## config.mk

```make
export PLATFORM = ihp-sg13g2
export DESIGN_NAME = wave_gen
export DESIGN_NICKNAME = d
export VERILOG_FILES = /design/src/rtl/wave_gen_pkg.sv /design/src/rtl/wave_cfg_check.sv /design/src/rtl/wave_gen.sv
export SDC_FILE = /design/constraint.sdc
export NUM_CORES = 1
export LEC_CHECK = 0
export ABC_AREA = 0
export BUFFER_PORTS_ARGS = -buffer_cell sg13g2_buf_2
export CORE_UTILIZATION = 54
export DETAILED_ROUTE_END_ITERATION = 7
export GPL_TIMING_DRIVEN = 0
export PLACE_DENSITY = 0.81
export SYNTH_ARGS = -nofsm -noshare
export SYNTH_HDL_FRONTEND = slang
export SYNTH_SLANG_ARGS = --single-unit
export TNS_END_PERCENT = 5
```

## constraint.sdc

```tcl
create_clock -name clk -period 2.27 [get_ports clk]
set_input_delay 0.681 -clock clk [delete_from_list [all_inputs] [get_ports clk]]
set_output_delay 0.681 -clock clk [all_outputs]
set_load 0.01 [all_outputs]
```

## src/rtl/wave_gen_pkg.sv

```systemverilog
// wave_gen_pkg: shared types and reset defaults for the wave_gen block.
// Holds the FSM state enum, the waveform config struct {period, rise, fall}
// and the constants loaded into the active config at reset.
// The struct field width is WG_CNT_W; wave_gen's CNT_W must match it.
package wave_gen_pkg;

  localparam int WG_CNT_W      = 8;
  localparam int WG_DEF_PERIOD = 10;
  localparam int WG_DEF_RISE   = 0;
  localparam int WG_DEF_FALL   = 5;

  typedef enum logic [1:0] {
    IDLE  = 2'd0,
    RUN   = 2'd1,
    DRAIN = 2'd2
  } wave_state_e;

  typedef struct packed {
    logic [WG_CNT_W-1:0] period;
    logic [WG_CNT_W-1:0] rise;
    logic [WG_CNT_W-1:0] fall;
  } wave_cfg_t;

endpackage

```

## src/rtl/wave_cfg_check.sv

```systemverilog
// wave_cfg_check: combinational sanity check of a waveform configuration.
// Ports:
//   cfg - candidate {period, rise, fall}
//   ok  - 1 when period >= 2, rise < fall and fall <= period (all unsigned)
module wave_cfg_check
  import wave_gen_pkg::*;
(
  input  wave_cfg_t cfg,
  output logic      ok
);

  // A waveform needs at least two phases and a non-empty high window that
  // fits inside the period.
  assign ok = (cfg.period >= WG_CNT_W'(2)) &&
              (cfg.rise < cfg.fall) &&
              (cfg.fall <= cfg.period);

endmodule

```

## src/rtl/wave_gen.sv

```systemverilog
// wave_gen: programmable periodic waveform generator driven from clk.
// A phase counter runs 0..period-1; wave_out is high while rise <= ph < fall.
// New configurations are accepted in IDLE or on the last phase of a period,
// so a change always lands cleanly on a period boundary.
// Ports:
//   clk, rst            - clock, synchronous active-high reset
//   run                 - level request for waveform generation
//   cfg_valid/cfg_ready - config offer handshake
//   cfg_period/rise/fall- offered config
//   wave_out            - registered waveform
//   rise_stb, fall_stb  - one-cycle edge pulses of wave_out
//   period_stb          - pulse on phase 0 while running
//   cfg_err             - sticky flag for a rejected config
//   cyc_cnt             - completed-period counter (only with WAVE_GEN_CYC_CNT_EN)
// Optional feature macro: WAVE_GEN_CYC_CNT_EN
module wave_gen
  import wave_gen_pkg::*;
#(
  parameter int CNT_W      = WG_CNT_W,
  parameter int DEF_PERIOD = WG_DEF_PERIOD,
  parameter int DEF_RISE   = WG_DEF_RISE,
  parameter int DEF_FALL   = WG_DEF_FALL
) (
  input  logic             clk,
  input  logic             rst,
  input  logic             run,
  input  logic             cfg_valid,
  output logic             cfg_ready,
  input  logic [CNT_W-1:0] cfg_period,
  input  logic [CNT_W-1:0] cfg_rise,
  input  logic [CNT_W-1:0] cfg_fall,
  output logic             wave_out,
  output logic             rise_stb,
  output logic             fall_stb,
  output logic             period_stb,
`ifdef WAVE_GEN_CYC_CNT_EN
  output logic [15:0]      cyc_cnt,
`endif
  output logic             cfg_err
);

  wave_state_e      state_q, state_d;
  logic [CNT_W-1:0] ph_q, ph_d;
  wave_cfg_t        activeCfg_q, offeredCfg, effCfg;
  logic             wave_q, wave_d;
  logic             prevWave_q;
  logic             cfgErr_q, cfgErr_d;
  logic             offerOk, cfgTake, atLast;

  assign offeredCfg = '{period: cfg_period, rise: cfg_rise, fall: cfg_fall};

  wave_cfg_check uCfgCheck (
    .cfg (offeredCfg),
    .ok  (offerOk)
  );

  // Last phase of the current period, judged against the active (old) period.
  assign atLast    = (ph_q == activeCfg_q.period - CNT_W'(1));
  assign cfg_ready = (state_q == IDLE) || atLast;
  assign cfgTake   = cfg_valid && cfg_ready;

  // The config in force for the next phase: a freshly accepted valid offer
  // applies immediately, which is what lets a config offered together with
  // a run start shape the very first period.
  assign effCfg   = (cfgTake && offerOk) ? offeredCfg : activeCfg_q;
  assign cfgErr_d = cfgTake ? ~offerOk : cfgErr_q;

  // Next-state, next-phase and next-waveform logic. The waveform is derived
  // from ph_d so that wave_out and ph change on the same edge.
  always_comb begin
    state_d = state_q;
    ph_d    = '0;
    wave_d  = 1'b0;
    unique case (state_q)
      IDLE:    if (run) state_d = RUN;
      RUN:     if (!run) state_d = atLast ? IDLE : DRAIN;
      DRAIN: begin
        if (run)         state_d = RUN;
        else if (atLast) state_d = IDLE;
      end
      default: state_d = IDLE;
    endcase
    if (state_q != IDLE && state_d != IDLE) begin
      ph_d = atLast ? '0 : ph_q + CNT_W'(1);
    end
    if (state_d != IDLE) begin
      wave_d = (effCfg.rise <= ph_d) && (ph_d < effCfg.fall);
    end
  end

  // Main state registers; reset restores the default waveform.
  always_ff @(posedge clk) begin
    if (rst) begin
      state_q     <= IDLE;
      ph_q        <= '0;
      activeCfg_q <= '{period: CNT_W'(DEF_PERIOD),
                       rise:   CNT_W'(DEF_RISE),
                       fall:   CNT_W'(DEF_FALL)};
      wave_q      <= 1'b0;
      prevWave_q  <= 1'b0;
      cfgErr_q    <= 1'b0;
    end else begin
      state_q     <= state_d;
      ph_q        <= ph_d;
      activeCfg_q <= effCfg;
      wave_q      <= wave_d;
      prevWave_q  <= wave_q;
      cfgErr_q    <= cfgErr_d;
    end
  end

  assign wave_out   = wave_q;
  assign rise_stb   = wave_q & ~prevWave_q;
  assign fall_stb   = ~wave_q & prevWave_q;
  assign period_stb = (state_q == RUN) && (ph_q == '0);
  assign cfg_err    = cfgErr_q;

`ifdef WAVE_GEN_CYC_CNT_EN
  logic [15:0] cycCnt_q;
  logic        seenStart_q;

  // The first period_stb of a run only marks the start; every later one
  // closes a full period. DRAIN->RUN stays within the same run, so only
  // IDLE forgets that the start was seen.
  always_ff @(posedge clk) begin
    if (rst) begin
      cycCnt_q    <= '0;
      seenStart_q <= 1'b0;
    end else if (period_stb) begin
      if (seenStart_q) cycCnt_q <= cycCnt_q + 16'd1;
      seenStart_q <= 1'b1;
    end else if (state_q == IDLE) begin
      seenStart_q <= 1'b0;
    end
  end

  assign cyc_cnt = cycCnt_q;
`else
  // Without the counter there is no run-start bookkeeping to keep.
`endif

endmodule

```

* Word-level counts from Yosys, hierarchy flattened *
Index checks and enable logic that the tools add are counted.
Widths: inputs -> output; s select.

storage, ports and cells
  bits in registers = 37

operators by class
  equality and inequality tests = 3
  add/subtract/negate cells = 2
  reductions and logical operators = 13
  magnitude comparators = 5
  bitwise logic cells = 6
  muxes and demuxes = 9

operators with widths
  cell                 count
  $le 8x8->1           2
  $lt 8x8->1           2
  $mux 16              1
  $mux 8               2
  $mux 2               5
  $add 8x1->8 const B  1
  $eq 8x8->1           1
  $ge 8x2->1 const B   1
  $logic_not 8->1      1
  $sub 8x1->8 const B  1
  $logic_and 1x1->1    7
  $pmux 2 s3           1
  $not 1->1            4
  $reduce_bool 2->1    2
  $and 1x1->1          2
  $eq 2x1->1 const B   1
  $eq 2x2->1 const B   1
  $logic_not 2->1      1
  $reduce_or 2->1      1
  $logic_or 1x1->1     1

* Logic depth before layout (Yosys ltp) *
Gate-level depths: netlist of run 1.

  word-level depth = 10
  mapped depth = 14

* Hierarchy *
From an unflattened synthesis of run 1, not the netlist that was laid out.

second synthesis, totals
  cells, all modules = 398
  area total of the unflattened synthesis = 5406.3 um^2

by module, submodules not included
  module          cells each  sequential area each (um^2)  times used  area each (um^2)
  wave_gen        336         1812.6                       1           4831.2
  wave_cfg_check  62          0.0                          1           575.1

* Worst setup path after synthesis of run 1 *
OpenSTA, ideal clock, no wires.

  path type = input to register
  from = input cfg_fall[6]
  to = register wave_q (netlist: wave_out)
  library setup time = 117 ps
  slack = -45 ps
  data arrival time = 2198 ps
  buffers on the path = 1
  data required time = 2153 ps
  cell stages on the path = 12
  cells stage by stage = nor2b_1 o21ai_1 nor2b_1 nor4_1 and4_1 buf_1 nand2_2 mux2_1 or4_1 a221oi_1 o21ai_1 and3_1

between the ends
  word-level cells in the longest chain between the ends = 7

ends and longest elaborated chain
  what                                      line                  RTL
  start, declared                           wave_gen.sv:31        input logic [CNT_W-1:0] cfg_fall,
  $lt 8x8->1                                wave_cfg_check.sv:15  (cfg.rise < cfg.fall) &&
  $logic_and 1x1->1                         wave_cfg_check.sv:14  assign ok = (cfg.period >= WG_CNT_W'(2)) &&
  $logic_and 1x1->1                         wave_cfg_check.sv:15
  $logic_and 1x1->1                         wave_gen.sv:65        assign effCfg = (cfgTake && offerOk) ? offeredCfg : activeCfg_q;
  $mux 16 (*)                               wave_gen.sv:65
  $le 8x8->1 or $lt 8x8->1 (tied branches)  wave_gen.sv:87        wave_d = (effCfg.rise <= ph_d) && (ph_d < effCfg.fall);
  $logic_and 1x1->1 (*)                     wave_gen.sv:87
  end signal, assigned                      wave_gen.sv:106       wave_q <= wave_d;
  end, declared                             wave_gen.sv:45        logic wave_q, wave_d;

Every way passes the cells marked *; elsewhere a longest branch is shown, timed or not.
A chain may end at the register's enable or synchronous reset.

* Worst setup path after layout of run 1 *
  from = input cfg_fall[0]
  to = register wave_q (netlist: wave_out)

The elaborated chain is that of the path after synthesis.

==> results of run 1 <==
Yosys cell counts:
| master | number | area [µm²] |
|---|---|---|
| nor4_2 | 1 | 21.8 |
| o21ai_1 | 27 | 245 |
| nand2_1 | 36 | 261 |
| or4_1 | 5 | 72.6 |
| dfrbpq_1 | 37 | 1810 |
| a21oi_2 | 1 | 14.5 |
| nand2b_1 | 24 | 218 |
| and3_1 | 4 | 50.8 |
| a21oi_1 | 30 | 272 |
| xor2_1 | 2 | 29.0 |
| inv_4 | 1 | 10.9 |
| or2_1 | 7 | 63.5 |
| a221oi_1 | 16 | 232 |
| buf_4 | 1 | 14.5 |
| and4_1 | 3 | 43.5 |
| buf_1 | 11 | 79.8 |
| mux2_1 | 13 | 236 |
| nor2_1 | 27 | 196 |
| nor2b_1 | 25 | 227 |
| nand2_2 | 1 | 10.9 |
| buf_2 | 2 | 18.1 |
| nor4_1 | 3 | 32.7 |
| nand4_1 | 4 | 43.5 |
| nand3_1 | 9 | 81.6 |
| inv_1 | 26 | 142 |
| a21o_1 | 2 | 25.4 |
| a22oi_1 | 9 | 97.6 |
| nor3_1 | 7 | 63.5 |
| and2_1 | 2 | 18.1 |
| nand3b_1 | 2 | 25.4 |
| or3_1 | 3 | 38.1 |
| xnor2_1 | 11 | 160 |
| tiehi | 1 | 7.26 |
per-stage QoR:
stage                     hold slack, ps  cells  cell area, µm²  power [mW]
after floorplan                      285    389            5140        1.04
after global placement               274    422            5440        1.10
after detailed placement             279    434            5520        1.11
after CTS                            290    450            5720        1.42
after global routing                 318    464            5920        1.49
final                                288    464            5920        1.44
power groups by stage:
stage	clock network (mW)	logic (mW)	registers (mW)
final	0.314	0.211	0.911
after global routing	0.345	0.230	0.912
after CTS	0.319	0.190	0.911
after detailed placement	0	0.187	0.922
after global placement	0	0.179	0.920
after floorplan	0	0.119	0.919
metal layers:
metal | wire length (µm) | global-route usage | vias up
Metal2 | 5920 | 0.235 | 1319
Metal5 | 0 | 0 | -
Metal3 | 5010 | 0.141 | 114
Metal1 | - | - | 1440
Metal4 | 709 | 0 | 0
final cells by class:
cell class                      instances  area share
Buffer                                 13      0.0199
Clock buffer                            9      0.0221
Clock inverter                          3     0.00276
Inverter                               27      0.0260
Multi-Input combinational cell        274       0.475
Sequential cell                        37       0.307
Tie cell                               37      0.0454
Timing Repair Buffer                   64       0.102
logic make-up after synthesis:
family / Yosys count / synth area share
and+or+nand+nor: 163 / 0.302
AOI/OAI and AO/OA: 85 / 0.182
DFF: 37 / 0.373
xor gates and xnor gates: 13 / 0.0388
muxes: 13 / 0.0485
other: 1 / 0.00149
buffers and inverters: 41 / 0.0545
tightest hold or removal path, delay by kind of cell, from the launching register on:
family / cells / cell delay, ps
flip-flops: 1 / 180
AO/OA/AOI/OAI: 1 / 40
AND/OR/NAND/NOR: 1 / 30
state kept, by name, summed over array words and instances (netlist names):
| register | cells |
|---|---|
| cfg_err | 1 |
| activeCfg_q | 24 |
| state_q | 2 |
| wave_out | 1 |
| ph_q | 8 |
| prevWave_q | 1 |
worst paths after layout:
check	start	end	slack [ps]
max reg2reg	activeCfg_q[16]$_SDFFE_PP0P_	wave_out$_SDFF_PP0_	90
max	cfg_fall[0]	wave_out$_SDFF_PP0_	-80
min	cfg_err$_SDFFE_PP0P_	cfg_err$_SDFFE_PP0P_	290
min reg2reg	cfg_err$_SDFFE_PP0P_	cfg_err$_SDFFE_PP0P_	290
what timing repair did:
item,4_1_cts,5_1_grt
setup buffers,5,14
endpoints found under the setup margin,17,10
gates resized for setup,7,17
pin swaps,5,19
hold buffers,0,0
placed cells by master (no fill, tap or decap):
cell type  instances
buf_16             1
dfrbpq_1          34
a21o_1             2
nor2b_1           23
buf_4             11
inv_1             28
xnor2_1           11
a22oi_1            9
or4_1              5
buf_2             43
a21oi_2            2
nor3_1             7
inv_4              1
or3_1              3
buf_1             29
nand3b_1           2
buf_8              2
nand2_2            1
nand4_1            4
inv_2              1
and2_1             2
and3_1             4
dfrbpq_2           3
and4_2             1
nor4_2             2
nor2_1            27
nand3_1            9
o21ai_1           27
nand2b_2           1
a21oi_1           29
mux2_1            13
tiehi             37
or2_1              7
nor2b_2            2
and4_1             2
nor4_1             2
nand2b_1          23
nand2_1           36
a221oi_1          16
xor2_1             2
==> results.cfg, run 1 <==
[run_status]
status = complete, but fails checks
violations = setup timing

[detailed_routing]
wirelength_um = 11600
viasPerCell = 6.19
firstDrtPassIters = 4
drc = 0
avgRoutedWirePerCell_um = 25.1
detail-route-antenna-nets = 0
drt-initial-drc-count = 217
vias = 2873

[timing]
drv_fanout = 0
finClkSkew_ps = 8.01
setup_viol = 1
fin_crit_sh = 1.04
fin_crit_ps = 2350
timing.final.ws_setup_ps = -83.9
setup_tns_ps = -83.9
slew_headroom = 0.909
clock.fmax_ghz = 0.425
final_max_slew_viol_count = 0
finalHoldViolations = 0
worstMarginPinSlew_ps = 228

[clock_network]
cts_buffer_depth = 2
clkTransAtPathRegs_ps = 50
clock_sinks = 37
root_buffer = buf_4
tritoncts = built
clk_latency_ps = 230
htreeDepth = 3
cts_buffers = 9

[setup_path]
slowest_delay_ps = 240
crit_fanout = 6
crit_type = in -> reg
crit_slowest_cell = and4_2
end_kind = register
arrival_ps = 2470
critPathBufInv = 3
start_kind = input port
crit_top_cell = a221oi_1
cp.depth = 14
crit_family = simple AND/OR/NAND/NOR gates
critPathRequiredTime_ps = 2390
reg2regPathDepth = 16
crit_chain = buf_2 > nor2b_2 > a221oi_1 > a221oi_1 > or4_1 > and4_2 > nand2_2 > buf_8 > buf_16 > mux2_1 > a22oi_1 > o21ai_1 > a21o_1 > and3_1

[global_routing]
grt_max_degree = 9
overflow = 0
grt_usage = 0.0910
antenna_found_initial = 0
grt_first_pass_wirelength_um = 17300
grt_pass1_vias = 2729

[floorplanning]
rows = 24
initial_core_util = 0.567
core_area_um2 = 8580
io_pins = 34
dieArea_um2 = 16900
tap_cells = 0
die-height_um = 130
die_w_um = 130

[power]
peakVddDrop_v = 0.00262
pwr-share-seq = 0.635
power_switching_mw = 0.290
power_frac_comb = 0.147
p_sw_frac = 0.202
p_leak_nw = 198
p_int_mw = 1.15
power_density_nw_per_um2 = 243
p_clk_frac = 0.219

[yosys]
synth-seq-cells = 37
avgSynthCellArea_um2 = 13.8
syn_inst = 353
synth-seq-area-share = 0.373
yosysWarningCount = 1
yosysUniqueCellTypes = 33
syn_area_um2 = 4860

[finish]
finalCoreUtilization = 0.690
drive_above_1_share = 0.153
nets = 491
multiInputGateArea_um2 = 2810
syn2layout_area_growth_pct = 21.7
antennaDiodeCount = 0
nFillCells = 420
regArea_um2 = 1820

[worst_hold_path]
hold_class = reg -> reg
hold_depth = 2

[placed_design]
dp_hpwl_um = 8860
place_ws_ps = -527
port_buffers = 33
gp_congestion = 0.505

[job]
cap_violations = 0
No activity file was read; power rests on OpenSTA's default activity.
==> run 2: changes to the inputs <==
--- a/config.mk
+++ b/config.mk
@@ -7,6 +7,7 @@
 export LEC_CHECK = 0
 export ABC_AREA = 0
 export BUFFER_PORTS_ARGS = -buffer_cell sg13g2_buf_2
+export CORE_ASPECT_RATIO = 1.4
 export CORE_UTILIZATION = 54
 export DETAILED_ROUTE_END_ITERATION = 7
 export GPL_TIMING_DRIVEN = 0
==> run 2 against run 1 <==
  * The flow now finishes without violations
  * Utilization rose by 1.4 points
  * Non-clock buffer count rose by 8
  * Critical path depth down 1
  * Largest power group unchanged
==> results.cfg, run 2 (synthesis gave the netlist of run 1 again) <==
[global_routing]
antenna_found_initial = 0
grt_usage = 0.0958
grt_first_pass_wirelength_um = 18000
top_usage_layer = Metal2
grtUsagemetal2 = 0.274
use_metal3 = 0.125
overflow = 0
grt_max_degree = 9
grt_pass1_vias = 2835
grtUsagemetal4 = 0.00768

[floorplanning]
die_w_um = 115
initial_core_util = 0.557
io_pins = 34
tap_cells = 0
rows = 29
dieArea_um2 = 17000
die-height_um = 147
core_area_um2 = 8730

[placed_design]
port_buffers = 33
place_ws_ps = -509
dp_hpwl_um = 8870
gp_congestion = 0.474
post_dp_cell_area_um2 = 5520

[clock_network]
htreeDepth = 3
root_buffer = buf_4
cts_buffer_depth = 2
tritoncts = built
clkTransAtPathRegs_ps = 50
cts_buffers = 9
clk_latency_ps = 230
cts_hold_buffers = 0
clock_sinks = 37

[run_status]
status = finished, final reports clean

[finish]
finalCoreUtilization = 0.704
layout_common_cells = 39 x buf_2, 37 x tiehi, 36 x nand2_1
syn2layout_area_growth_pct = 26.4
nets = 499
regArea_um2 = 1820
layout_commonest_cell = buf_2
multiInputGateArea_um2 = 2840
regMostFlops = activeCfg_q
nFillCells = 442
drive_above_1_share = 0.172
reg_top3 = activeCfg_q x24, ph_q x8, state_q x2
antennaDiodeCount = 0
final_area_um2 = 6150
largest_reg_flops = 24

[power]
power_density_nw_per_um2 = 235
p_leak_nw = 195
peakVddDrop_v = 0.00246

[timing]
finClkSkew_ps = 9.43
timing.final.ws_setup_ps = 29.7
worstMarginPinSlew_ps = 224
slew_headroom = 0.911
clock.fmax_ghz = 0.446
fin_crit_ps = 2240
rsz0062_at_grt = yes
drv_fanout = 0
fin_crit_sh = 0.987
final_max_slew_viol_count = 0
finalHoldViolations = 0
setup_viol = 0

[setup_path]
crit_fanout = 5
r2r-start = ph_q[0]$_SDFF_PP0_
reg2regPathDepth = 16
crit_type = in -> reg
end_kind = register
critPathRequiredTime_ps = 2390
reg2reg_to = wave_out$_SDFF_PP0_
r2r_setup_slack_ps = 120
critPathLaunch = cfg_rise[7]
setup.worst_path.end = wave_out$_SDFF_PP0_
arrival_ps = 2360
start_kind = input port

[detailed_routing]
detail-route-antenna-nets = 0
wirelength_um = 11700
viasPerCell = 6.17
firstDrtPassIters = 5
drt-initial-drc-count = 267
vias = 2913
drc = 0
avgRoutedWirePerCell_um = 24.8

[job]
cap_violations = 0

[worst_hold_path]
hold_class = reg -> reg
## run 2: cell types whose count changed in the layout (fill, tap and decap cells not counted), sizes merged
cell / delta
buf: +8
## run 2: how the worst min path moves through the flow
stage                          startpoint  cells after the start  slack, ps               endpoint
floorplan           state_q[0]$_SDFF_PP0_                      1        290  state_q[0]$_SDFF_PP0_
global placement     cfg_err$_SDFFE_PP0P_                      2        280   cfg_err$_SDFFE_PP0P_
detailed placement   cfg_err$_SDFFE_PP0P_                      2        290   cfg_err$_SDFFE_PP0P_
CTS                  cfg_err$_SDFFE_PP0P_                      2        300   cfg_err$_SDFFE_PP0P_
global route         cfg_err$_SDFFE_PP0P_                      2        320   cfg_err$_SDFFE_PP0P_
finish               cfg_err$_SDFFE_PP0P_                      2        300   cfg_err$_SDFFE_PP0P_
## run 2: metal layers
metal,up-vias,routed length [µm]
Metal1,1456,-
Metal2,1273,6160
Metal3,178,4300
Metal4,6,1230
Metal5,-,28
## run 2: power by group
part | switching, mW | internal (mW)
clock network | 0.159 | 0.149
logic | 0.116 | 0.109
registers | 0.0121 | 0.900
## run 2: layout make-up
cell class / count / share of cell area
Tie cell: 37 / 0.0437
Multi-Input combinational cell: 274 / 0.462
Buffer: 13 / 0.0192
Sequential cell: 37 / 0.296
Inverter: 27 / 0.0251
Timing Repair Buffer: 72 / 0.130
Clock inverter: 3 / 0.00265
Clock buffer: 9 / 0.0212
## run 2: critical path, cell delays in order
cell and delay, ps:
buf_16 60, or2_1 100, a22oi_1 100, a21oi_2 50, nor4_2 200, and4_2 260, nand2_2 110, buf_8 110
mux2_1 130, or4_1 190, a221oi_1 160, o21ai_1 110, and3_1 90
## run 2: through the flow
step	hold WS, ps	setup TNS (ps)	std cells	power (mW)
detailed placement	289	-5120	434	1.11
global placement	278	-1600	422	1.10
finish	301	0	472	1.45
CTS	301	0	457	1.42
global route	324	-61.4	472	1.50
floorplan	285	0	389	1.04
## run 2: timing repair
| action | 4_1_cts | 5_1_grt |
|---|---|---|
| setup endpoints to repair | 16 | 10 |
| pin swaps | 5 | 29 |
| setup buffers | 12 | 15 |
| gates resized for setup | 8 | 35 |
==> run 3: changes to the inputs <==
--- a/config.mk
+++ b/config.mk
@@ -8,10 +8,10 @@
 export ABC_AREA = 0
 export BUFFER_PORTS_ARGS = -buffer_cell sg13g2_buf_2
 export CORE_ASPECT_RATIO = 1.4
-export CORE_UTILIZATION = 54
+export CORE_UTILIZATION = 31
 export DETAILED_ROUTE_END_ITERATION = 7
 export GPL_TIMING_DRIVEN = 0
-export PLACE_DENSITY = 0.81
+export PLACE_DENSITY = 0.52
 export SYNTH_ARGS = -nofsm -noshare
 export SYNTH_HDL_FRONTEND = slang
 export SYNTH_SLANG_ARGS = --single-unit
==> run 3 against run 2 <==
  * The flow now finishes with violations (setup timing)
  * Hold slack lost 6.9 ps
  * Utilization shrank 30 points
  * Critical path type unchanged
  * Clock power up 59%
  * Global-route usage fell by 2.8 points
  * Routed wire length rose by 5.1%
  * Largest power group unchanged
  * First-iteration DRC count is 39% lower
  * Combinational power is 2% lower
  * Fmax shrank 1.8%
  * Count of clock-buffer cells in the layout unchanged
  * Power rose by 12%
==> results.cfg, run 3 (synthesis gave the netlist of run 1 again) <==
[power]
power_density_nw_per_um2 = 265
p_leak_nw = 580
peakVddDrop_v = 0.00210
power.total_mw = 1.62

[timing]
setup_viol = 1
clock.fmax_ghz = 0.439
finalHoldViolations = 0
drv_fanout = 0
fin_crit_ps = 2280
slew_headroom = 0.898
fin_crit_sh = 1.00
setup_tns_ps = -10.4
final_max_slew_viol_count = 0
timing.final.ws_setup_ps = -10.4
rsz0062_at_grt = yes
worstMarginPinSlew_ps = 255
finClkSkew_ps = 3.33

[finish]
layout_commonest_cell = tiehi
layout_common_cells = 37 x tiehi, 36 x nand2_1, 35 x buf_2
reg_top3 = activeCfg_q x24, ph_q x8, state_q x2
drive_above_1_share = 0.162
antennaDiodeCount = 0
largest_reg_flops = 24
regMostFlops = activeCfg_q
nets = 491
fin_cells = 464
final_area_um2 = 6130
finalCoreUtilization = 0.404
syn2layout_area_growth_pct = 26.0

[global_routing]
grt_pass1_vias = 2727
antenna_found_initial = 0
grt_max_degree = 9
grt_usage = 0.0683
overflow = 0
grt_first_pass_wirelength_um = 19000

[clock_network]
cts_buffers = 9
cts_buffer_depth = 2
cts_hold_buffers = 0
htreeDepth = 3
clk_latency_ps = 180
clkTransAtPathRegs_ps = 30
root_buffer = buf_8
tritoncts = built
clock_sinks = 37

[setup_path]
r2r-start = activeCfg_q[17]$_SDFFE_PP1P_
reg2reg_to = wave_out$_SDFF_PP0_
setup.worst_path.end = wave_out$_SDFF_PP0_
crit_type = in -> reg
crit_slowest_cell = or4_1
arrival_ps = 2340
slowest_delay_ps = 200
crit_top_cell = a221oi_1
reg2regPathDepth = 15
start_kind = input port
critPathLaunch = cfg_rise[3]
end_kind = register
crit_fanout = 8
crit_chain = buf_2 > inv_2 > a221oi_1 > a221oi_1 > or4_1 > and4_2 > nand2_2 > buf_4 > buf_8 > buf_8 > nand4_1 > a221oi_1 > nand4_1 > o21ai_1 > and3_1
critPathRequiredTime_ps = 2330
r2r_setup_slack_ps = 80

[placed_design]
placed_cells = 434
post_dp_cell_area_um2 = 5520
port_buffers = 33
gp_congestion = 0.473
dp_hpwl_um = 9820

[detailed_routing]
wirelength_um = 12300
drt-initial-drc-count = 164
avgRoutedWirePerCell_um = 26.5
drc = 0
vias = 2740
firstDrtPassIters = 4
detail-route-antenna-nets = 0
viasPerCell = 5.91

[run_status]
status = complete, but fails checks
violations = setup timing

[floorplanning]
die_w_um = 141
core_area_um2 = 15200
rows = 38
die-height_um = 183
dieArea_um2 = 25800
initial_core_util = 0.321
io_pins = 34
tap_cells = 0

[job]
cap_violations = 0

[worst_hold_path]
hold_class = reg -> reg
==> run 3: cell types whose count changed in the layout (fill, tap and decap cells not counted) <==
cell	before	now
nand2b_1	23	24
buf_8	3	14
nand2b_2	1	0
buf_1	35	29
buf_2	39	35
buf_4	13	6
a21o_2	1	0
dfrbpq_1	32	34
dfrbpq_2	5	3
a21o_1	1	2
buf_16	4	2
==> run 3: metrics by stage <==
| stage | hold slack, ps | worst slack, ps |
|---|---|---|
| 2_1_floorplan | 285 | 14.2 |
| 3_3_place_gp | 279 | -394 |
| 3_5_place_dp | 291 | -557 |
| 4_1_cts | 300 | 1.19 |
| 5_1_grt | 319 | -95.2 |
| 6_report | 294 | -10.4 |
==> run 3: power by group <==
group / switching, mW / internal [mW] / total (mW)
sequential: 0.0120 / 0.903 / 0.915
clock: 0.193 / 0.295 / 0.489
combinational: 0.115 / 0.106 / 0.221
==> run 3: worst max-delay path: cells and delay by family <==
| kind | cells | cell delay [ps] |
|---|---|---|
| buffers and inverters | 5 | 400 |
| AOI/OAI and AO/OA | 4 | 500 |
| and+or+nand+nor | 6 | 770 |
==> run 3: final cells by class <==
class,count,area (µm²)
tie,37,269
multi-input combinational,274,2830
buffer,13,116
inverter,27,154
clock buffer,9,212
fill,1036,9040
sequential,37,1820
timing repair buffer,64,708
clock inverter,3,16.3
==> run 3: timing repair <==
item	4_1_cts	5_1_grt
cloned	0	0
setup endpoints to repair	21	9
pin swaps	19	21
setup buffers	15	4
gates resized for setup	18	21
==> run 3: worst min-delay path by stage <==
stage / cells past startpoint / start / end / slack [ps]
global route: 2 / cfg_err$_SDFFE_PP0P_ / cfg_err$_SDFFE_PP0P_ / 320
floorplan: 1 / state_q[0]$_SDFF_PP0_ / state_q[0]$_SDFF_PP0_ / 290
detailed placement: 2 / cfg_err$_SDFFE_PP0P_ / cfg_err$_SDFFE_PP0P_ / 290
finish: 2 / cfg_err$_SDFFE_PP0P_ / cfg_err$_SDFFE_PP0P_ / 290
global placement: 2 / cfg_err$_SDFFE_PP0P_ / cfg_err$_SDFFE_PP0P_ / 280
CTS: 2 / cfg_err$_SDFFE_PP0P_ / cfg_err$_SDFFE_PP0P_ / 300
==> run 3: layer usage <==
metal | wire length (µm) | track usage | part of all wire
Metal4 | 977 | 0.00619 | 0.079
Metal2 | 6670 | 0.188 | 0.54
Metal3 | 4670 | 0.0903 | 0.38
Metal5 | 4 | 0 | 0.00032
